Note: the PDK is modified. The flow below ran on ASAP7 with modified .lib files, in which the cells' delays, pin capacitances and power were randomly rescaled. The results are therefore not those of the original ASAP7. The other PDK files (.lef, .gds, wire RC) are unchanged.

`src/rtl/fgmt_thread_sched_pkg.sv`:
```
// Shared fetch-stage definitions for the fine-grained multithreading scheduler.
// Provides the default pool size and derived thread ID width, the word type,
// the bubble PC value, the scheduling mode encoding, and a thread-ID to
// one-hot helper.
package fgmt_thread_sched_pkg;

  localparam int unsigned THREAD_POOL_SIZE = 4;
  localparam int unsigned MAX_THREADS      = 16;
  localparam int unsigned TID_BITS         = $clog2(THREAD_POOL_SIZE);
  localparam int unsigned WIDTH            = 32;

  typedef logic [WIDTH-1:0] word_t;

  // PC value presented on an empty (bubble) fetch slot
  localparam word_t BUBBLE = '0;

  typedef enum logic {
    SCHED_BARREL = 1'b0,
    SCHED_SKIP   = 1'b1
  } sched_mode_e;

  // One-hot active-thread encoding for any pool size up to MAX_THREADS
  function automatic logic [MAX_THREADS-1:0] tid2onehot(input logic [3:0] tid);
    tid2onehot = MAX_THREADS'(1) << tid;
  endfunction

endpackage

```
`src/rtl/fgmt_rr_arbiter.sv`:
```
// Combinational rotating-priority picker.
// Ports: req         - per-thread request bits
//        ptr         - index holding highest priority this cycle
//        grant_valid - at least one request present
//        grant_tid   - first requesting index at or after ptr (wrapping)
module fgmt_rr_arbiter #(
  parameter int unsigned N        = 4,
  parameter int unsigned TID_BITS = $clog2(N)
) (
  input  logic [N-1:0]        req,
  input  logic [TID_BITS-1:0] ptr,
  output logic                grant_valid,
  output logic [TID_BITS-1:0] grant_tid
);

  logic [TID_BITS-1:0] cand;

  // Scan ptr, ptr+1, ... mod N; the first hit wins
  always_comb begin
    grant_valid = 1'b0;
    grant_tid   = '0;
    cand        = '0;
    for (int unsigned i = 0; i < N; i++) begin
      cand = TID_BITS'((32'(ptr) + i) % N);
      if (!grant_valid && req[cand]) begin
        grant_valid = 1'b1;
        grant_tid   = cand;
      end
    end
  end

endmodule

```
`src/rtl/fgmt_thread_sched.sv`:
```
// Fine-grained multithreading fetch scheduler.
// Picks one eligible hardware thread per accepted slot and presents its PC,
// thread ID and one-hot vector from registers; empty slots are bubbles.
// Tracks per-thread stall state from L1 miss/fill reports and per-thread PCs
// with redirect.
// Ports: clk, rst_n (sync, active low)
//        thread_en                            - per-thread enable mask
//        redirect_valid/redirect_tid/redirect_pc - PC overwrite request
//        miss_valid/miss_tid                  - stall a thread
//        fill_valid/fill_tid                  - release a thread
//        fetch_ready                          - downstream accepts the slot
//        fetch_valid/fetch_tid/fetch_onehot/fetch_pc - current fetch slot
//        stalled_mask                         - per-thread stall bits
module fgmt_thread_sched
  import fgmt_thread_sched_pkg::*;
#(
  parameter int unsigned      THREAD_POOL_SIZE = 4,
  parameter int unsigned      TID_BITS         = $clog2(THREAD_POOL_SIZE),
  parameter int unsigned      WIDTH            = 32,
  parameter int unsigned      SCHED_MODE       = 1,
  parameter logic [WIDTH-1:0] RESET_PC         = '0,
  parameter logic [WIDTH-1:0] PC_STRIDE        = WIDTH'(32'h1000)
) (
  input  logic                        clk,
  input  logic                        rst_n,
  input  logic [THREAD_POOL_SIZE-1:0] thread_en,
  input  logic                        redirect_valid,
  input  logic [TID_BITS-1:0]         redirect_tid,
  input  logic [WIDTH-1:0]            redirect_pc,
  input  logic                        miss_valid,
  input  logic [TID_BITS-1:0]         miss_tid,
  input  logic                        fill_valid,
  input  logic [TID_BITS-1:0]         fill_tid,
  input  logic                        fetch_ready,
  output logic                        fetch_valid,
  output logic [TID_BITS-1:0]         fetch_tid,
  output logic [THREAD_POOL_SIZE-1:0] fetch_onehot,
  output logic [WIDTH-1:0]            fetch_pc,
  output logic [THREAD_POOL_SIZE-1:0] stalled_mask
);

  localparam int unsigned         N        = THREAD_POOL_SIZE;
  localparam logic [TID_BITS-1:0] LAST_TID = TID_BITS'(N - 1);
  localparam bit                  BARREL   = (SCHED_MODE == 32'(SCHED_BARREL));

  logic [WIDTH-1:0]    pc_q [N];
  logic [TID_BITS-1:0] rr_ptr;
  logic [N-1:0]        elig_c;
  logic                arb_valid;
  logic [TID_BITS-1:0] arb_tid;
  logic                load_c;
  logic                issue_c;
  logic [TID_BITS-1:0] issue_tid_c;
  logic [TID_BITS-1:0] next_ptr_c;
  logic [WIDTH-1:0]    issue_pc_c;

  function automatic logic [TID_BITS-1:0] next_tid(input logic [TID_BITS-1:0] t);
    next_tid = (t == LAST_TID) ? '0 : t + TID_BITS'(1);
  endfunction

  assign elig_c = thread_en & ~stalled_mask;

  fgmt_rr_arbiter #(
    .N        (N),
    .TID_BITS (TID_BITS)
  ) u_arb (
    .req         (elig_c),
    .ptr         (rr_ptr),
    .grant_valid (arb_valid),
    .grant_tid   (arb_tid)
  );

  // Slot selection: barrel tries only the slot owner, skip mode takes the first eligible
  always_comb begin
    load_c      = !fetch_valid || fetch_ready;
    issue_c     = 1'b0;
    issue_tid_c = rr_ptr;
    next_ptr_c  = rr_ptr;
    if (BARREL) begin
      issue_c     = elig_c[rr_ptr];
      issue_tid_c = rr_ptr;
      next_ptr_c  = next_tid(rr_ptr);
    end else begin
      issue_c     = arb_valid;
      issue_tid_c = arb_tid;
      next_ptr_c  = arb_valid ? next_tid(arb_tid) : rr_ptr;
    end
    issue_pc_c = pc_q[issue_tid_c];
  end

  // Fetch slot register; held while downstream back-pressures a valid slot
  always_ff @(posedge clk) begin
    if (!rst_n) begin
      rr_ptr       <= '0;
      fetch_valid  <= 1'b0;
      fetch_tid    <= '0;
      fetch_onehot <= '0;
      fetch_pc     <= '0;
    end else if (load_c) begin
      rr_ptr      <= next_ptr_c;
      fetch_valid <= issue_c;
      if (issue_c) begin
        fetch_tid    <= issue_tid_c;
        fetch_onehot <= N'(tid2onehot(4'(issue_tid_c)));
        fetch_pc     <= issue_pc_c;
      end else begin
        fetch_tid    <= '0;
        fetch_onehot <= '0;
        fetch_pc     <= WIDTH'(BUBBLE);
      end
    end
  end

  // Per-thread PC and stall state; redirect overrides the issue increment,
  // miss overrides a same-cycle fill
  for (genvar t = 0; t < N; t++) begin : g_thr
    always_ff @(posedge clk) begin
      if (!rst_n) begin
        pc_q[t]         <= RESET_PC + WIDTH'(t) * PC_STRIDE;
        stalled_mask[t] <= 1'b0;
      end else begin
        if (load_c && issue_c && (issue_tid_c == TID_BITS'(t))) begin
          pc_q[t] <= pc_q[t] + WIDTH'(4);
        end
        if (redirect_valid && (redirect_tid == TID_BITS'(t))) begin
          pc_q[t] <= redirect_pc;
        end
        if (miss_valid && (miss_tid == TID_BITS'(t))) begin
          stalled_mask[t] <= 1'b1;
        end else if (fill_valid && (fill_tid == TID_BITS'(t))) begin
          stalled_mask[t] <= 1'b0;
        end
      end
    end
  end

endmodule

```
`config.mk`:
```
export PLATFORM = asap7
export DESIGN_NAME = fgmt_thread_sched
export DESIGN_NICKNAME = d
export VERILOG_FILES = /design/src/rtl/fgmt_thread_sched_pkg.sv /design/src/rtl/fgmt_rr_arbiter.sv /design/src/rtl/fgmt_thread_sched.sv
export SDC_FILE = /design/constraint.sdc
export NUM_CORES = 1
export LEC_CHECK = 0
export BUFFER_PORTS_ARGS = -buffer_cell BUFx2_ASAP7_75t_R
export CORE_ASPECT_RATIO = 2
export CORE_MARGIN = 1
export CORE_UTILIZATION = 37
export CORNER = TC
export DETAILED_ROUTE_END_ITERATION = 8
export SYNTH_ARGS = -nofsm -noshare
export SYNTH_HDL_FRONTEND = slang
export SYNTH_HIERARCHICAL = 1
export SYNTH_MINIMUM_KEEP_SIZE = 0
export SYNTH_SLANG_ARGS = --single-unit
export TC_NLDM_LIB_FILES = /design/modified/asap7sc7p5t_AO_RVT_TT_nldm_211120.lib /design/modified/asap7sc7p5t_INVBUF_RVT_TT_nldm_220122.lib /design/modified/asap7sc7p5t_OA_RVT_TT_nldm_211120.lib /design/modified/asap7sc7p5t_SIMPLE_RVT_TT_nldm_211120.lib /design/modified/asap7sc7p5t_SEQ_RVT_TT_nldm_220123.lib
```
`constraint.sdc`:
```
# times in ps, capacitances in fF
create_clock -name clk -period 1160 [get_ports clk]
set_input_delay 232 -clock clk [delete_from_list [all_inputs] [get_ports clk]]
set_output_delay 232 -clock clk [all_outputs]
set_load 1 [all_outputs]
```
`asap7_excerpts/config.mk`:
```
# Some lines of asap7/config.mk
# A value set with ?= is a default, which the design's own settings replace.
export DONT_USE_CELLS          = *x1p*_ASAP7* *xp*_ASAP7*
export DONT_USE_CELLS          += SDF* ICG*
export MIN_ROUTING_LAYER       ?= M2
export MIN_CLK_ROUTING_LAYER   ?= M4
export MAX_ROUTING_LAYER       ?= M7
```
`asap7_excerpts/tech.lef`:
```
# Some lines of asap7/lef/asap7_tech_1x_201209.lef
LAYER M2
  TYPE ROUTING ;
  DIRECTION HORIZONTAL ;
  WIDTH 0.018 ;
  PITCH 0.045 0.036 ;
END M2
LAYER M3
  TYPE ROUTING ;
  DIRECTION VERTICAL ;
  PITCH 0.036 ;
  WIDTH 0.018 ;
END M3
LAYER M4
  TYPE ROUTING ;
  DIRECTION HORIZONTAL ;
  PITCH 0.048 ;
  WIDTH 0.024 ;
END M4
LAYER M5
  TYPE ROUTING ;
  DIRECTION VERTICAL ;
  PITCH 0.048 ;
  WIDTH 0.024 ;
END M5
LAYER M6
  TYPE ROUTING ;
  DIRECTION HORIZONTAL ;
  PITCH 0.064 ;
  WIDTH 0.032 ;
END M6
LAYER M7
  TYPE ROUTING ;
  DIRECTION VERTICAL ;
  PITCH 0.064 ;
  WIDTH 0.032 ;
  TYPE ROUTING ;
  DIRECTION VERTICAL ;
END M7
# Some lines of asap7/lef/asap7sc7p5t_28_R_1x_220121a.lef
SITE asap7sc7p5t
  CLASS CORE ;
  SIZE 0.054 BY 0.270 ;
END asap7sc7p5t
```
`asap7_excerpts/setRC.tcl`:
```
# Some lines of asap7/setRC.tcl
# kohm/um and fF/um, for estimates until the routed wires are extracted.
set_layer_rc -layer M2 -resistance 4.62311E-02 -capacitance 1.84542E-01
set_layer_rc -layer M3 -resistance 3.63251E-02 -capacitance 1.53955E-01
set_layer_rc -layer M4 -resistance 2.03083E-02 -capacitance 1.89434E-01
set_layer_rc -layer M5 -resistance 1.93005E-02 -capacitance 1.71593E-01
set_layer_rc -layer M6 -resistance 1.18619E-02 -capacitance 1.76146E-01
set_layer_rc -layer M7 -resistance 1.25311E-02 -capacitance 1.47030E-01
set_wire_rc -signal -resistance 3.23151E-02 -capacitance 1.73323E-01
set_wire_rc -clock -resistance 5.13971E-02 -capacitance 1.44549E-01
```
`asap7_excerpts/modified/cells.lib`:
```
/* modified .lib: these are not the original PDK's values */
/* An excerpt, not the whole library; the values are the modified ones that the flow read. Cells:
   for some kinds of gate, the type with the most total area after synthesis of run 1. It also
   covers part of the worst setup path after synthesis of run 1. Some of that path's arcs have their
   delay table, with only the index points near the path's slews and loads. Of an arc's conditions,
   only those that set its delay on the path are kept. Further tables are examples, with their first
   few index points only. All files have the units and conditions of the first. Other cells,
   attributes and tables are omitted. */
/* /design/modified/asap7sc7p5t_AO_RVT_TT_nldm_211120.lib (modified) */
library (asap7sc7p5t_AO_RVT_TT_nldm_211120) {
  delay_model : table_lookup;
  capacitive_load_unit (1,ff);
  leakage_power_unit : "1pW";
  time_unit : "1ps";
  voltage_unit : "1V";
  nom_voltage : 0.7;
  lu_table_template (delay_template_7x7_x1) {
    variable_1 : input_net_transition;
    variable_2 : total_output_net_capacitance;
  }
  power_lut_template (power_template_7x7_x1) {
    variable_1 : input_transition_time;
    variable_2 : total_output_net_capacitance;
  }
  cell (AO21x1_ASAP7_75t_R) {
    area : 0.08748;
    leakage_power () {
      value : 53.3865;
    }
    pin (Y) {
      direction : output;
      function : "(A1 * A2) + (B)";
      timing () {
        related_pin : "B";
        timing_sense : positive_unate;
        timing_type : combinational;
        when : "(!A1 * A2)";
        cell_rise (delay_template_7x7_x1) {
          index_1 ("10, 20, 40");
          index_2 ("0.72, 1.44, 2.88");
          values ( \
            "26.0645, 31.2569, 41.0888", \
            "31.0514, 36.2596, 46.1115", \
            "38.0177, 43.3086, 53.2664" \
          );
        }
      }
      internal_power () {
        related_pin : "B";
        when : "(!A1 * !A2)";
        rise_power (power_template_7x7_x1) {
          index_1 ("5, 10, 20");
          index_2 ("0.72, 1.44, 2.88");
          values ( \
            "0.0747933, 0.0777932, 0.0802493", \
            "0.0717149, 0.0745454, 0.0770917", \
            "0.0686986, 0.0710842, 0.0742975" \
          );
        }
      }
    }
    pin (A1) {
      direction : input;
      capacitance : 0.422579;
    }
    pin (A2) {
      direction : input;
      capacitance : 0.433215;
    }
    pin (B) {
      direction : input;
      capacitance : 0.43376;
    }
  }
}
/* /design/modified/asap7sc7p5t_INVBUF_RVT_TT_nldm_220122.lib (modified) */
library (asap7sc7p5t_INVBUF_RVT_TT_nldm_211120) {
  lu_table_template (delay_template_7x7_x1) {
    variable_1 : input_net_transition;
    variable_2 : total_output_net_capacitance;
  }
  power_lut_template (power_template_7x7_x1) {
    variable_1 : input_transition_time;
    variable_2 : total_output_net_capacitance;
  }
  cell (BUFx2_ASAP7_75t_R) {
    area : 0.0729;
    leakage_power () {
      value : 77.7628;
    }
    pin (Y) {
      direction : output;
      function : "A";
      timing () {
        related_pin : "A";
        timing_sense : positive_unate;
        timing_type : combinational;
        cell_rise (delay_template_7x7_x1) {
          index_1 ("5, 10, 20, 40");
          index_2 ("1.44, 2.88, 5.76");
          values ( \
            "23.4806, 28.0777, 36.3619", \
            "25.9453, 30.4459, 38.8818", \
            "30.4245, 34.9556, 43.2031", \
            "37.8519, 42.5248, 50.8584" \
          );
        }
      }
      internal_power () {
        related_pin : "A";
        rise_power (power_template_7x7_x1) {
          index_1 ("5, 10");
          index_2 ("1.44, 2.88");
          values ( \
            "0.187696, 0.196672", \
            "0.18376, 0.191991" \
          );
        }
      }
    }
    pin (A) {
      direction : input;
      capacitance : 0.486194;
    }
  }
  cell (INVx1_ASAP7_75t_R) {
    area : 0.04374;
    leakage_power () {
      value : 26.091;
    }
    pin (Y) {
      direction : output;
      function : "!A";
      timing () {
        related_pin : "A";
        timing_sense : negative_unate;
        timing_type : combinational;
        cell_fall (delay_template_7x7_x1) {
          index_1 ("10, 20, 40");
          index_2 ("0.72, 1.44, 2.88");
          values ( \
            "9.33275, 12.2931, 17.9525", \
            "12.2284, 16.1829, 22.2661", \
            "16.0555, 21.5653, 29.7457" \
          );
        }
      }
    }
    pin (A) {
      direction : input;
      capacitance : 0.477345;
    }
  }
}
/* /design/modified/asap7sc7p5t_OA_RVT_TT_nldm_211120.lib (modified) */
library (asap7sc7p5t_OA_RVT_TT_nldm_211120) {
  lu_table_template (delay_template_7x7_x1) {
    variable_1 : input_net_transition;
    variable_2 : total_output_net_capacitance;
  }
  cell (OA211x2_ASAP7_75t_R) {
    area : 0.11664;
    leakage_power () {
      value : 69.7162;
    }
    pin (Y) {
      direction : output;
      function : "(A1 * B * C) + (A2 * B * C)";
      timing () {
        related_pin : "B";
        timing_sense : positive_unate;
        timing_type : combinational;
        when : "(A1 * A2 * C)";
        cell_fall (delay_template_7x7_x1) {
          index_1 ("20, 40, 80");
          index_2 ("1.44, 2.88, 5.76");
          values ( \
            "50.9725, 56.0819, 64.2525", \
            "60.6143, 65.6562, 73.8914", \
            "78.3052, 83.4869, 91.6876" \
          );
        }
      }
    }
    pin (A1) {
      direction : input;
      capacitance : 0.356307;
    }
    pin (A2) {
      direction : input;
      capacitance : 0.377343;
    }
    pin (B) {
      direction : input;
      capacitance : 0.287483;
    }
    pin (C) {
      direction : input;
      capacitance : 0.295251;
    }
  }
}
/* /design/modified/asap7sc7p5t_SIMPLE_RVT_TT_nldm_211120.lib (modified) */
library (asap7sc7p5t_SIMPLE_RVT_TT_nldm_211120) {
  lu_table_template (delay_template_7x7_x1) {
    variable_1 : input_net_transition;
    variable_2 : total_output_net_capacitance;
  }
  cell (AND2x2_ASAP7_75t_R) {
    area : 0.08748;
    leakage_power () {
      value : 106.348;
    }
    pin (Y) {
      direction : output;
      function : "(A * B)";
      timing () {
        related_pin : "B";
        timing_sense : positive_unate;
        timing_type : combinational;
        cell_rise (delay_template_7x7_x1) {
          index_1 ("5, 10");
          index_2 ("1.44, 2.88");
          values ( \
            "21.3261, 25.2997", \
            "23.1462, 27.1121" \
          );
        }
      }
    }
    pin (A) {
      direction : input;
      capacitance : 0.502659;
    }
    pin (B) {
      direction : input;
      capacitance : 0.547375;
    }
  }
  cell (NAND2x1_ASAP7_75t_R) {
    area : 0.08748;
    leakage_power () {
      value : 44.7054;
    }
    pin (Y) {
      direction : output;
      function : "(!A) + (!B)";
      timing () {
        related_pin : "B";
        timing_sense : negative_unate;
        timing_type : combinational;
        cell_rise (delay_template_7x7_x1) {
          index_1 ("20, 40");
          index_2 ("2.88, 5.76");
          values ( \
            "36.2424, 54.6406", \
            "47.8179, 66.9059" \
          );
        }
      }
    }
    pin (A) {
      direction : input;
      capacitance : 0.960478;
    }
    pin (B) {
      direction : input;
      capacitance : 0.960621;
    }
  }
  cell (NOR2x1_ASAP7_75t_R) {
    area : 0.08748;
    leakage_power () {
      value : 36.1076;
    }
    pin (Y) {
      direction : output;
      function : "(!A * !B)";
      timing () {
        related_pin : "A";
        timing_sense : negative_unate;
        timing_type : combinational;
        cell_rise (delay_template_7x7_x1) {
          index_1 ("5, 10, 20");
          index_2 ("0.72, 1.44, 2.88");
          values ( \
            "11.5852, 15.0874, 21.9867", \
            "13.4621, 16.9919, 23.9271", \
            "16.4421, 20.3699, 27.3423" \
          );
        }
      }
    }
    pin (A) {
      direction : input;
      capacitance : 0.86117;
    }
    pin (B) {
      direction : input;
      capacitance : 0.874775;
    }
  }
  cell (OR4x1_ASAP7_75t_R) {
    area : 0.10206;
    leakage_power () {
      value : 49.7431;
    }
    pin (Y) {
      direction : output;
      function : "(A) + (B) + (C) + (D)";
      timing () {
        related_pin : "A";
        timing_sense : positive_unate;
        timing_type : combinational;
        cell_rise (delay_template_7x7_x1) {
          index_1 ("5, 10, 20");
          index_2 ("0.72, 1.44");
          values ( \
            "13.9014, 17.0591", \
            "15.6471, 18.7899", \
            "18.6495, 21.7941" \
          );
        }
      }
    }
    pin (A) {
      direction : input;
      capacitance : 0.524634;
    }
    pin (B) {
      direction : input;
      capacitance : 0.485632;
    }
    pin (C) {
      direction : input;
      capacitance : 0.482044;
    }
    pin (D) {
      direction : input;
      capacitance : 0.499164;
    }
  }
  cell (XNOR2x2_ASAP7_75t_R) {
    area : 0.16038;
    leakage_power () {
      value : 101.711;
    }
    pin (Y) {
      direction : output;
      function : "(A * B) + (!A * !B)";
      timing () {
        related_pin : "A";
        timing_sense : positive_unate;
        timing_type : combinational;
        when : "B";
        cell_rise (delay_template_7x7_x1) {
          index_1 ("5, 10, 20");
          index_2 ("1.44, 2.88, 5.76");
          values ( \
            "35.3037, 41.2617, 51.4935", \
            "37.1651, 43.1223, 53.3561", \
            "40.7894, 46.7269, 56.9227" \
          );
        }
      }
    }
    pin (A) {
      direction : input;
      capacitance : 0.729491;
    }
    pin (B) {
      direction : input;
      capacitance : 0.705261;
    }
  }
}
/* /design/modified/asap7sc7p5t_SEQ_RVT_TT_nldm_220123.lib (modified) */
library (asap7sc7p5t_SEQ_RVT_TT_nldm_220123) {
  lu_table_template (delay_template_7x7) {
    variable_1 : input_net_transition;
    variable_2 : total_output_net_capacitance;
  }
  power_lut_template (passive_power_template_7x1) {
    variable_1 : input_transition_time;
  }
  cell (DFFHQNx1_ASAP7_75t_R) {
    area : 0.2916;
    leakage_power () {
      value : 160.816;
    }
    pin (QN) {
      direction : output;
      function : "IQN";
      timing () {
        related_pin : "CLK";
        timing_sense : non_unate;
        timing_type : rising_edge;
        cell_rise (delay_template_7x7) {
          index_1 ("5, 10");
          index_2 ("0.72, 1.44");
          values ( \
            "78.7678, 86.9543", \
            "81.667, 89.8627" \
          );
        }
      }
    }
    pin (CLK) {
      direction : input;
      capacitance : 0.465241;
      internal_power () {
        when : "(!D * !QN)";
        fall_power (passive_power_template_7x1) {
          index_1 ("5, 10");
          values ( \
            "0.52793, 0.524773" \
          );
        }
      }
    }
    pin (D) {
      direction : input;
      capacitance : 0.547646;
    }
    ff (IQN,IQNN) {
      clocked_on : "CLK";
      next_state : "!D";
    }
  }
}
```
(results with the modified .lib)
* Cells and area after synthesis of run 1, for the excerpt's cell types *
cells by type
  cell              count  area (µm²)
  DFFHQNx1          173    50.447
  BUFx2             202    14.726
  AO21x1            117    10.235
  OA211x2           84     9.798
  NAND2x1           97     8.486
  INVx1             180    7.873
  OR4x1             59     6.022
  AND2x2            66     5.774
  NOR2x1            35     3.062
  XNOR2x2           9      1.443
  other types (30)  429    49.528
  all cells         1451   167.393

* Cell delays on the worst setup path before layout of run 1 *
No wires, ideal clock.

start of the path
  kind = input to register
  input arrival = 232.0 ps

arcs
  cell     timing arc  edges         input slew (ps)  load (fF)  arc delay (ps)  arrival at the output (ps)
  AND2x2   B -> Y      rise -> rise  0.0              1.32       19.2            251.2
  INVx1    A -> Y      rise -> fall  13.0             1.43       13.4            264.6
  OAI21x1  A2 -> Y     fall -> rise  15.5             0.34       14.6            279.1
  AO32x1   B1 -> Y     rise -> rise  24.0             0.86       49.4            328.5
  AOI21x1  B -> Y      rise -> fall  25.6             3.24       33.4            361.9
  OA211x2  B -> Y      fall -> fall  44.1             0.49       59.1            421.0
  BUFx2    A -> Y      fall -> fall  15.6             3.14       35.2            456.3
  NAND2x1  B -> Y      fall -> rise  20.9             3.09       38.1            494.3
  AND2x2   A -> Y      rise -> rise  58.8             2.91       36.7            531.1
  BUFx2    A -> Y      rise -> rise  20.9             4.09       38.8            569.8
  AO21x1   B -> Y      rise -> rise  30.0             0.39       32.2            602.0
  AO221x1  B1 -> Y     rise -> rise  14.7             0.49       41.6            643.6
  BUFx2    A -> Y      rise -> rise  19.8             0.55       27.5            671.1

end of the path
  arrival time = 671.1 ps
  required time = 1126.8 ps
  setup slack = 455.7 ps

(results with the modified .lib)
==> results of run 1 <==
-- flip-flops by register name, indices dropped and copies added, names as in the netlist --
signal,cells
fetch_onehot,4
fetch_pc,32
fetch_tid,2
fetch_valid,1
pc_q,128
rr_ptr,2
stalled_mask,4
-- cell type report --
class | instances | area (um2) | share of cell area
clock buffer | 17 | 5.307 | 0.03076
clock inverter | 15 | 2.668 | 0.01547
inverter | 182 | 7.990 | 0.04631
multi-input combinational | 877 | 92.48 | 0.5361
sequential | 173 | 50.45 | 0.2924
tap | 222 | 6.474 | 0.03753
timing repair buffer | 96 | 7.144 | 0.04141
-- worst max-delay path, cell delays in order --
cell     delay (ps)
BUFx2            21
AND2x2           23
INVx1            17
OAI21x1          14
AO32x1           57
AOI21x1         136
INVx1            48
BUFx3            75
AND4x1           44
AND2x2           66
AO21x1           65
AO222x2          68
-- per-layer routing --
layer	vias to the layer above	routed length, um	track usage
M1	4830	-	-
M2	7207	1481	0.1922
M3	832	2711	0.2481
M4	145	372	0.01973
M5	2	344	0.04916
M6	0	3	0
M7	-	0	0
-- power groups by stage --
stage | logic (mW) | registers [mW] | clock network [mW]
after floorplan | 0.110 | 0.199 | 0
final | 0.126 | 0.197 | 0.194
after global placement | 0.124 | 0.203 | 0
after global routing | 0.132 | 0.197 | 0.200
after CTS | 0.125 | 0.196 | 0.195
after detailed placement | 0.125 | 0.203 | 0
-- cell families after synthesis --
family	share of synthesized area
simple gates	0.2352
xor+xnor	0.01951
buf+inv	0.1462
compound gates	0.2978
flops	0.3014
-- through the flow --
step | cell area [um2] | worst slack [ps] | hold slack (ps) | instances | power, mW
6_report | 172.5 | 365.2 | 104.3 | 1582 | 0.5163
5_1_grt | 172.5 | 348.5 | 106.4 | 1582 | 0.5288
4_1_cts | 172.5 | 385.8 | 104.5 | 1582 | 0.5161
3_5_place_dp | 164.5 | 272.6 | 104.5 | 1550 | 0.3277
3_3_place_gp | 164.5 | 277.4 | 102.4 | 1550 | 0.3268
2_1_floorplan | 167.4 | 455.7 | 98.27 | 1451 | 0.3093
-- cells in the final DEF, fill, tap and decap left out, drive strengths merged, types with 15 or more instances in the layout --
cell type / count
AND2: 66
OR3: 57
AO21: 117
INV: 191
BUF: 113
AND3: 24
OAI21: 23
AO22: 25
NOR2: 35
OR5: 27
OA211: 84
DFFHQN: 173
AOI21: 15
AO221: 42
OR4: 59
AO32: 45
OA21: 61
OR2: 30
NAND2: 97
-- final timing paths --
kind | from | slack (ps) | cells after the start | to
max | thread_en[2] | 365 | 12 | pc_q[0][6]
min | pc_q[0][26] | 104 | 1 | pc_q[0][26]
max reg2reg | stalled_mask[2] | 405 | 11 | pc_q[0][6]
min reg2reg | pc_q[0][26] | 104 | 1 | pc_q[0][26]
==> results.sh, run 1 <==
export IMPL_finClkSkew_ps=10.18
export IMPL_required_ps=1249
export IMPL_switching_share=0.3068
export IMPL_die_area_um2=546.6
export IMPL_start_kind="input port"
export IMPL_yosys_register_bits=173
export IMPL_tritoncts_num_buffers=17
export IMPL_async_flop_share=0
export IMPL_yosysSeqAreaShare=0.3014
export IMPL_clk_latency_ps=113
export IMPL_finalMaxSlewViolations=0
export IMPL_synth_most_common_cell="BUFx2"
export IMPL_fmaxAchievable_mhz=1258
export IMPL_fin_crit_sh=0.6852
export IMPL_post_route_min_period_ps=794.8
export IMPL_finish_utilization=0.3834
export IMPL_p_switching_mw=0.1584
export IMPL_seqPwrFrac=0.381
export IMPL_avgViaCountPerCell=8.228
export IMPL_drc=0
export IMPL_yosys_top_cells_count="BUFx2 (202), INVx1 (180), DFFHQNx1 (173)"
export IMPL_tritoncts="done"
export IMPL_ios=91
export IMPL_post_dp_hpwl_um=3777
export IMPL_clkPwrFrac=0.375
export IMPL_grt_pass1_wl_um=6964
export IMPL_ys_flop_type="DFFHQNx1"
export IMPL_cts_resized=0
export IMPL_fp_dieH_um=32.08
export IMPL_yosysWarnings=33
export IMPL_worstPathArrival_ps=884
export IMPL_postCtsSetupBuffers=0
export IMPL_num_vias=13016
export IMPL_start_util=0.3721
export IMPL_setup_viol=0
export IMPL_ctsHoldBuffers=0
export IMPL_drtPass1Iterations=4
export IMPL_grt_max_degree=130
export IMPL_drive_gt1_frac=0.2912
export IMPL_root_buffer="BUFx8"
export IMPL_maxCapViolations=0
export IMPL_synth_area_top_cells="DFFHQNx1 (30%), BUFx2 (8.8%), AO21x1 (6.1%), OA211x2 (5.9%), NAND2x1 (5.1%)"
export IMPL_synth_cells=1451
export IMPL_antenna_cells=0
export IMPL_slew_headroom=0.1204
export IMPL_grt_usage=0.1061
export IMPL_rsz0062_at_grt="no"
export IMPL_path_class="in -> reg"
export IMPL_yosysUniqueCellTypes=40
export IMPL_internal_power_mw=0.3578
export IMPL_syn_area_um2=167.4
export IMPL_cp_max_fo=37
export IMPL_routabilityCongestion=0.6114
export IMPL_nNetsFinal=1395
export IMPL_vdd_ir_drop_max_v=0.001552
export IMPL_drt_iter0_drc=396
export IMPL_avgSynthCellArea_um2=0.1154
export IMPL_first_global_vias=11493
export IMPL_core_area_um2=449.9
export IMPL_tightest_slew_ps=281.5
export IMPL_htree_levels=4
export IMPL_clk_pin_slew_worst_paths_ps=20
export IMPL_numClockSinks=173
export IMPL_p_per_area_mw_per_mm2=2993
export IMPL_wl_um=4914
export IMPL_area_delta_synth_final_pct=3.057
export IMPL_final_hold_violation_count=0
export IMPL_drtAntennaViolNets=0
export IMPL_pwr_share_comb=0.244
export IMPL_syn_num_nets=1499
export IMPL_synth_top_area_share=0.3014
export IMPL_tns_ps=0
export IMPL_status="finished clean"
export IMPL_port_buffers=90
export IMPL_fillers=2256
export IMPL_yosys_area_top_type="DFFHQNx1"
export IMPL_die_w_um=17.04
export IMPL_wire_per_inst_um=3.106
export IMPL_overflow=0
export IMPL_rows=111
export IMPL_clk_path_buf_depth=2
export IMPL_hold_path_class="reg -> reg"
export IMPL_leakage_nw=83.45
export IMPL_worstSetupEndpointType="flip-flop"
No activity file was read; power rests on OpenSTA's default activity.
==> inputs of run 2 (changes only) <==
--- a/config.mk
+++ b/config.mk
@@ -5,6 +5,7 @@
 export SDC_FILE = /design/constraint.sdc
 export NUM_CORES = 1
 export LEC_CHECK = 0
+export ABC_AREA = 1
 export BUFFER_PORTS_ARGS = -buffer_cell BUFx2_ASAP7_75t_R
 export CORE_ASPECT_RATIO = 2
 export CORE_MARGIN = 1
==> constraint.sdc (replaced) <==
# times in ps, capacitances in fF
create_clock -name clk -period 830 [get_ports clk]
set_input_delay 166 -clock clk [delete_from_list [all_inputs] [get_ports clk]]
set_output_delay 166 -clock clk [all_outputs]
set_load 1 [all_outputs]
(results with the modified .lib)
==> run 2 against run 1 <==
Sequential share of layout area fell by 5.0 points. Die area rose by 14%. Critical path type is now reg -> reg. Final cell count rose by 29%. Clock skew rose by 0.40 ps. Critical endpoint is now pc_q[1][22]. Synthesized area rose by 15%. Worst setup slack got worse by 280 ps. Clock power rose by 41%. Register-to-register slack got worse by 310 ps.
==> results.sh, run 2 <==
export IMPL_clk_pin_slew_worst_paths_ps=20
export IMPL_start_util=0.3728
export IMPL_grt_usage=0.1201
export IMPL_tritoncts="done"
export IMPL_rows=119
export IMPL_synth_cells=1756
export IMPL_synth_most_common_cell="INVx1"
export IMPL_finalMaxSlewViolations=0
export IMPL_leakage_nw=101.0
export IMPL_yosys_register_bits=173
export IMPL_hold_path_class="reg -> reg"
export IMPL_final_area_um2=208.2
export IMPL_avgSynthCellArea_um2=0.1098
export IMPL_status="finished clean"
export IMPL_yosys_area_top_type="DFFHQNx1"
export IMPL_whs_ps=81.66
export IMPL_drt_iter0_drc=318
export IMPL_drive_gt1_frac=0.2078
export IMPL_finClkSkew_ps=10.58
export IMPL_core_area_um2=517.0
export IMPL_fmaxAchievable_mhz=1351
export IMPL_synth_area_top_cells="DFFHQNx1 (26%), NOR2x1 (9.5%), OAI21x1 (8.9%), NAND2x1 (8.3%), INVx1 (6.2%)"
export IMPL_cp_slowest_cell="DFFHQNx1"
export IMPL_ios=91
export IMPL_synth_top_area_share=0.2617
export IMPL_grt_pass1_wl_um=8807
export IMPL_syn_area_um2=192.7
export IMPL_antenna_cells=0
export IMPL_m2_length_um=1708
export IMPL_internal_power_mw=0.6854
export IMPL_crit_buf_inv=4
export IMPL_ys_flop_type="DFFHQNx1"
export IMPL_cp_common_cell="NOR2x1"
export IMPL_area_delta_synth_final_pct=8.019
export IMPL_routabilityCongestion=0.6282
export IMPL_clkPwrFrac=0.224
export IMPL_layoutNonFillerInstCount=2047
export IMPL_final_hold_violation_count=0
export IMPL_required_ps=923
export IMPL_avgViaCountPerCell=7.441
export IMPL_wl_m4_um=410
export IMPL_yosysUniqueCellTypes=36
export IMPL_p_per_area_mw_per_mm2=5860
export IMPL_clk_path_buf_depth=2
export IMPL_worstSetupEndpointType="flip-flop"
export IMPL_die_w_um=18.14
export IMPL_port_buffers=90
export IMPL_htree_levels=4
export IMPL_postCtsSetupBuffers=0
export IMPL_drtAntennaViolNets=0
export IMPL_overflow=0
export IMPL_start_kind="flip-flop"
export IMPL_top_regs="pc_q (128), fetch_pc (32)"
export IMPL_root_buffer="BUFx8"
export IMPL_vdd_ir_drop_max_v=0.003070
export IMPL_slew_headroom=0.3414
export IMPL_crit_chain="INVx1, BUFx3, AND2x2, NOR2x1, NOR2x1, OAI21x1, NOR2x1, OR3x1, INVx1, AND3x1, NAND2x2, NOR2x2, INVx2, OR3x1, OAI21x1, OR2x2"
export IMPL_num_vias=15232
export IMPL_final_common_cell="INVx1"
export IMPL_finish_utilization=0.4027
export IMPL_path_depth=16
export IMPL_post_route_min_period_ps=740.0
export IMPL_drc=0
export IMPL_yosysWarnings=33
export IMPL_cts_resized=0
export IMPL_path_class="reg -> reg"
export IMPL_tightest_slew_ps=210.8
export IMPL_fp_dieH_um=34.28
export IMPL_drtPass1Iterations=4
export IMPL_largest_reg_flops=128
export IMPL_final_cell_mix="INVx1 (271), NOR2x1 (210), NAND2x1 (182)"
export IMPL_m3_wirelength_um=3576
export IMPL_place_area_um2=200.7
export IMPL_worstPathArrival_ps=833
export IMPL_placed_cells=2015
export IMPL_wire_per_inst_um=3.038
export IMPL_ff2ff_path_depth=16
export IMPL_seqPwrFrac=0.309
export IMPL_post_dp_hpwl_um=5096
export IMPL_rsz0062_at_grt="no"
export IMPL_fin_crit_sh=0.8916
export IMPL_p_switching_mw=0.5345
export IMPL_tns_ps=0
export IMPL_first_global_vias=14172
export IMPL_cpPeakStageDelay_ps=84
export IMPL_wl_um=6218
export IMPL_switching_share=0.4381
export IMPL_nNetsFinal=1844
export IMPL_pwr_share_comb=0.467
export IMPL_cp_max_fo=22
export IMPL_syn_num_nets=1804
export IMPL_maxCapViolations=0
export IMPL_crit_family="simple AND/OR/NAND/NOR gates"
export IMPL_tritoncts_num_buffers=17
export IMPL_die_area_um2=621.7
export IMPL_setup_viol=0
export IMPL_regMostFlops="pc_q"
export IMPL_yosys_top_cells_count="INVx1 (272), NOR2x1 (210), NAND2x1 (182)"
export IMPL_ctsHoldBuffers=0
export IMPL_hold_path_depth=1
export IMPL_numClockSinks=173
export IMPL_yosysSeqAreaShare=0.2617
export IMPL_async_flop_share=0
export IMPL_grt_max_degree=37
export IMPL_clk_latency_ps=116
[run 2: cell types whose count changed after synthesis, moves of 42 or more]
| cell | delta |
|---|---|
| AND3x1 | +72 |
| OAI21x1 | +124 |
| AO21x1 | -66 |
| AOI21x1 | +57 |
| AO221x1 | -42 |
| BUFx2 | -127 |
| NAND2x1 | +85 |
| NOR2x1 | +175 |
| INVx1 | +92 |
| OR4x1 | -43 |
| OA211x2 | -82 |
| AOI22x1 | +62 |
| AND2x2 | +54 |
| AO32x1 | -43 |
[run 2: final timing paths]
check	slack, ps	end	start
max	90	pc_q[1][22]	rr_ptr[0]
min	82	pc_q[3][0]	pc_q[3][0]
max reg2reg	90	pc_q[1][22]	rr_ptr[0]
min reg2reg	82	pc_q[3][0]	pc_q[3][0]
[run 2: layout make-up]
type / instances / area [um2]
fillers: 2733 / 308.8
multi-input cells: 1210 / 122.1
flip-flops and latches: 173 / 50.46
inverters: 280 / 12.47
repair buffers: 114 / 8.719
well taps: 238 / 6.940
clock buffers: 17 / 5.307
clock inverters: 15 / 2.202
[run 2: worst register-to-register path, delay by kind of cell (launching register included)]
| kind | cells | stage delay (ps) |
|---|---|---|
| AOI/OAI and AO/OA | 2 | 42 |
| buffers and inverters | 4 | 207 |
| DFF | 1 | 84 |
| and+or+nand+nor | 10 | 387 |
[run 2: routing by layer]
layer,up-vias,share of wire,global-route usage
M1,5775,-,-
M2,8452,0.27,0.1965
M3,806,0.58,0.2903
M4,197,0.066,0.02034
M5,2,0.084,0.06756
M6,0,0.00032,0
M7,-,0,0
[run 2: kinds of logic (layout without fill, tap and decap cells)]
kind of cell / after synthesis / in the layout / share of synthesized area
simple gates: 772 / 772 / 0.3611
buf+inv: 373 / 426 / 0.1048
compound gates: 420 / 420 / 0.2574
xor+xnor: 18 / 18 / 0.01498
flops: 173 / 173 / 0.2617
[run 2: metrics by stage]
stage | setup slack, ps | power (mW)
finish | 89.98 | 1.220
global route | 66.59 | 1.256
CTS | 97.11 | 1.218
detailed placement | 75.05 | 0.9515
global placement | 87.52 | 0.9473
floorplan | 182.1 | 0.8403
[run 2: power by group through the flow]
stage | clock network [mW] | registers [mW] | logic [mW]
floorplan | 0 | 0.370 | 0.470
global placement | 0 | 0.386 | 0.561
detailed placement | 0 | 0.386 | 0.565
CTS | 0.275 | 0.377 | 0.567
global route | 0.282 | 0.381 | 0.593
finish | 0.273 | 0.377 | 0.570
==> inputs of run 3 (changes only) <==
--- a/config.mk
+++ b/config.mk
@@ -12,6 +12,8 @@
 export CORE_UTILIZATION = 37
 export CORNER = TC
 export DETAILED_ROUTE_END_ITERATION = 8
+export PLACE_DENSITY = 0.65
+export RECOVER_POWER = 100
 export SYNTH_ARGS = -nofsm -noshare
 export SYNTH_HDL_FRONTEND = slang
 export SYNTH_HIERARCHICAL = 1
(results with the modified .lib)
==> run 3 against run 2 <==
Clock power about the same. Non-clock buffer count up 2. Sequential cell count unchanged. Global-route usage down 1.0 points. Worst setup slack worse by 23 ps. Count of clock-buffer cells in the layout unchanged. Via count down 0.29%. Combinational power about the same. Final cell count about the same.
==> results.sh, run 3 (synthesized netlist as in run 2, its figures left out) <==
export IMPL_path_class="reg -> reg"
export IMPL_clk_path_buf_depth=2
export IMPL_tightest_slew_ps=249.3
export IMPL_root_buffer="BUFx8"
export IMPL_grt_usage=0.1101
export IMPL_fin_crit_sh=0.9194
export IMPL_hold_path_class="reg -> reg"
export IMPL_timing_final_ws_setup_ps=66.91
export IMPL_internal_power_mw=0.6886
export IMPL_seqPwrFrac=0.308
export IMPL_port_buffers=90
export IMPL_drt_iter0_drc=256
export IMPL_area_delta_synth_final_pct=7.913
export IMPL_final_cell_mix="INVx1 (275), NOR2x1 (211), NAND2x1 (183)"
export IMPL_power_total_mw=1.222
export IMPL_num_vias=15188
export IMPL_leakage_nw=100.7
export IMPL_start_util=0.3728
export IMPL_numClockSinks=173
export IMPL_htree_levels=4
export IMPL_overflow=0
export IMPL_highest_layer="M5"
export IMPL_ctsHoldBuffers=0
export IMPL_final_common_cell="INVx1"
export IMPL_postCtsSetupBuffers=0
export IMPL_tritoncts="done"
export IMPL_finalMaxSlewViolations=0
export IMPL_die_area_um2=621.7
export IMPL_maxCapViolations=0
export IMPL_pwr_share_comb=0.467
export IMPL_p_per_area_mw_per_mm2=5876
export IMPL_rows=119
export IMPL_antenna_cells=0
export IMPL_post_route_min_period_ps=763.1
export IMPL_tritoncts_num_buffers=17
export IMPL_ios=91
export IMPL_status="finished clean"
export IMPL_wl_m4_um=357
export IMPL_nNetsFinal=1846
export IMPL_tns_ps=0
export IMPL_avgViaCountPerCell=7.412
export IMPL_wl_um=5692
export IMPL_drc=0
export IMPL_worstSetupEndpointType="flip-flop"
export IMPL_core_area_um2=517.0
export IMPL_die_w_um=18.14
export IMPL_first_global_vias=14173
export IMPL_required_ps=928
export IMPL_placed_cells=2017
export IMPL_layoutNonFillerInstCount=2049
export IMPL_clk_pin_slew_worst_paths_ps=20
export IMPL_fp_dieH_um=34.28
export IMPL_start_kind="flip-flop"
export IMPL_top_regs="pc_q (128), fetch_pc (32)"
export IMPL_slew_headroom=0.2211
export IMPL_drive_gt1_frac=0.2054
export IMPL_largest_reg_flops=128
export IMPL_m2_length_um=1575
export IMPL_final_hold_violation_count=0
export IMPL_wire_per_inst_um=2.778
export IMPL_vdd_ir_drop_max_v=0.002392
export IMPL_drtAntennaViolNets=0
export IMPL_clkPwrFrac=0.225
export IMPL_cp_max_fo=13
export IMPL_worstPathArrival_ps=861
export IMPL_clk_latency_ps=116
export IMPL_cts_resized=0
export IMPL_pre_cts_slack_ps=80.38
export IMPL_fillers=2683
export IMPL_fmaxAchievable_mhz=1310
export IMPL_setup_viol=0
export IMPL_reg2reg_slack_ps=67
export IMPL_rsz0062_at_grt="no"
export IMPL_switching_share=0.4365
export IMPL_m3_wirelength_um=3354
export IMPL_p_switching_mw=0.5334
export IMPL_grt_pass1_wl_um=8235
export IMPL_post_dp_hpwl_um=4697
export IMPL_finClkSkew_ps=11.76
export IMPL_regMostFlops="pc_q"
export IMPL_routabilityCongestion=0.6087
export IMPL_grt_max_degree=37
export IMPL_drtPass1Iterations=4
run 3: changes by cell type in the layout (fill, tap and decap cells not counted), sizes merged:
| cell | before | now |
|---|---|---|
| BUF | 131 | 133 |
run 3: layout make-up:
type                    instances  area [um2]  share of cell area
multi-input cells            1210       121.9              0.5862
flip-flops and latches        173       50.46              0.2426
well taps                     238       6.940             0.03337
clock inverters                15       2.260             0.01087
clock buffers                  17       5.307             0.02552
repair buffers                116       8.704             0.04185
inverters                     280       12.39             0.05959
run 3: metrics by stage:
stage	hold WS [ps]	cell area, um2	util
3_5_place_dp	81.87	200.9	0.3886
2_1_floorplan	78.10	192.7	-
3_3_place_gp	81.32	200.9	0.3886
5_1_grt	81.57	208.0	0.4023
6_report	81.82	208.0	0.4023
4_1_cts	81.56	208.5	0.4032
run 3: worst paths after layout:
check / start / end / cells past startpoint
worst min register to register: pc_q[3][1] / pc_q[3][1] / 1
worst min-delay path: pc_q[3][1] / pc_q[3][1] / 1
worst max register to register: rr_ptr[0] / pc_q[0][26] / 17
worst max-delay path: rr_ptr[0] / pc_q[0][26] / 17
run 3: critical path: stages, from the launching register on:
cell and delay (ps):
DFFHQNx1 82, INVx1 64, BUFx2 70, NOR2x2 22, NOR2x1 18, NOR2x1 18, INVx1 20, OAI21x1 21
AND2x2 28, OAI21x1 30, NOR2x1 32, AND2x2 35, NAND2x2 42, NOR2x2 68, INVx1 87, NOR2x1 47
OAI21x1 28, AOI21x1 22
run 3: power groups by stage:
| stage | registers [mW] | logic (mW) | clock network, mW |
|---|---|---|---|
| final | 0.376 | 0.570 | 0.275 |
| after floorplan | 0.370 | 0.470 | 0 |
| after detailed placement | 0.385 | 0.569 | 0 |
| after global routing | 0.380 | 0.593 | 0.284 |
| after global placement | 0.385 | 0.565 | 0 |
| after CTS | 0.376 | 0.570 | 0.276 |
run 3: metal layers:
metal / vias up / track usage
M2: 8324 / 0.1816
M1: 5779 / -
M3: 890 / 0.2707
M4: 195 / 0.01729
M5: 0 / 0.05531
M7: - / 0
M6: 0 / 0
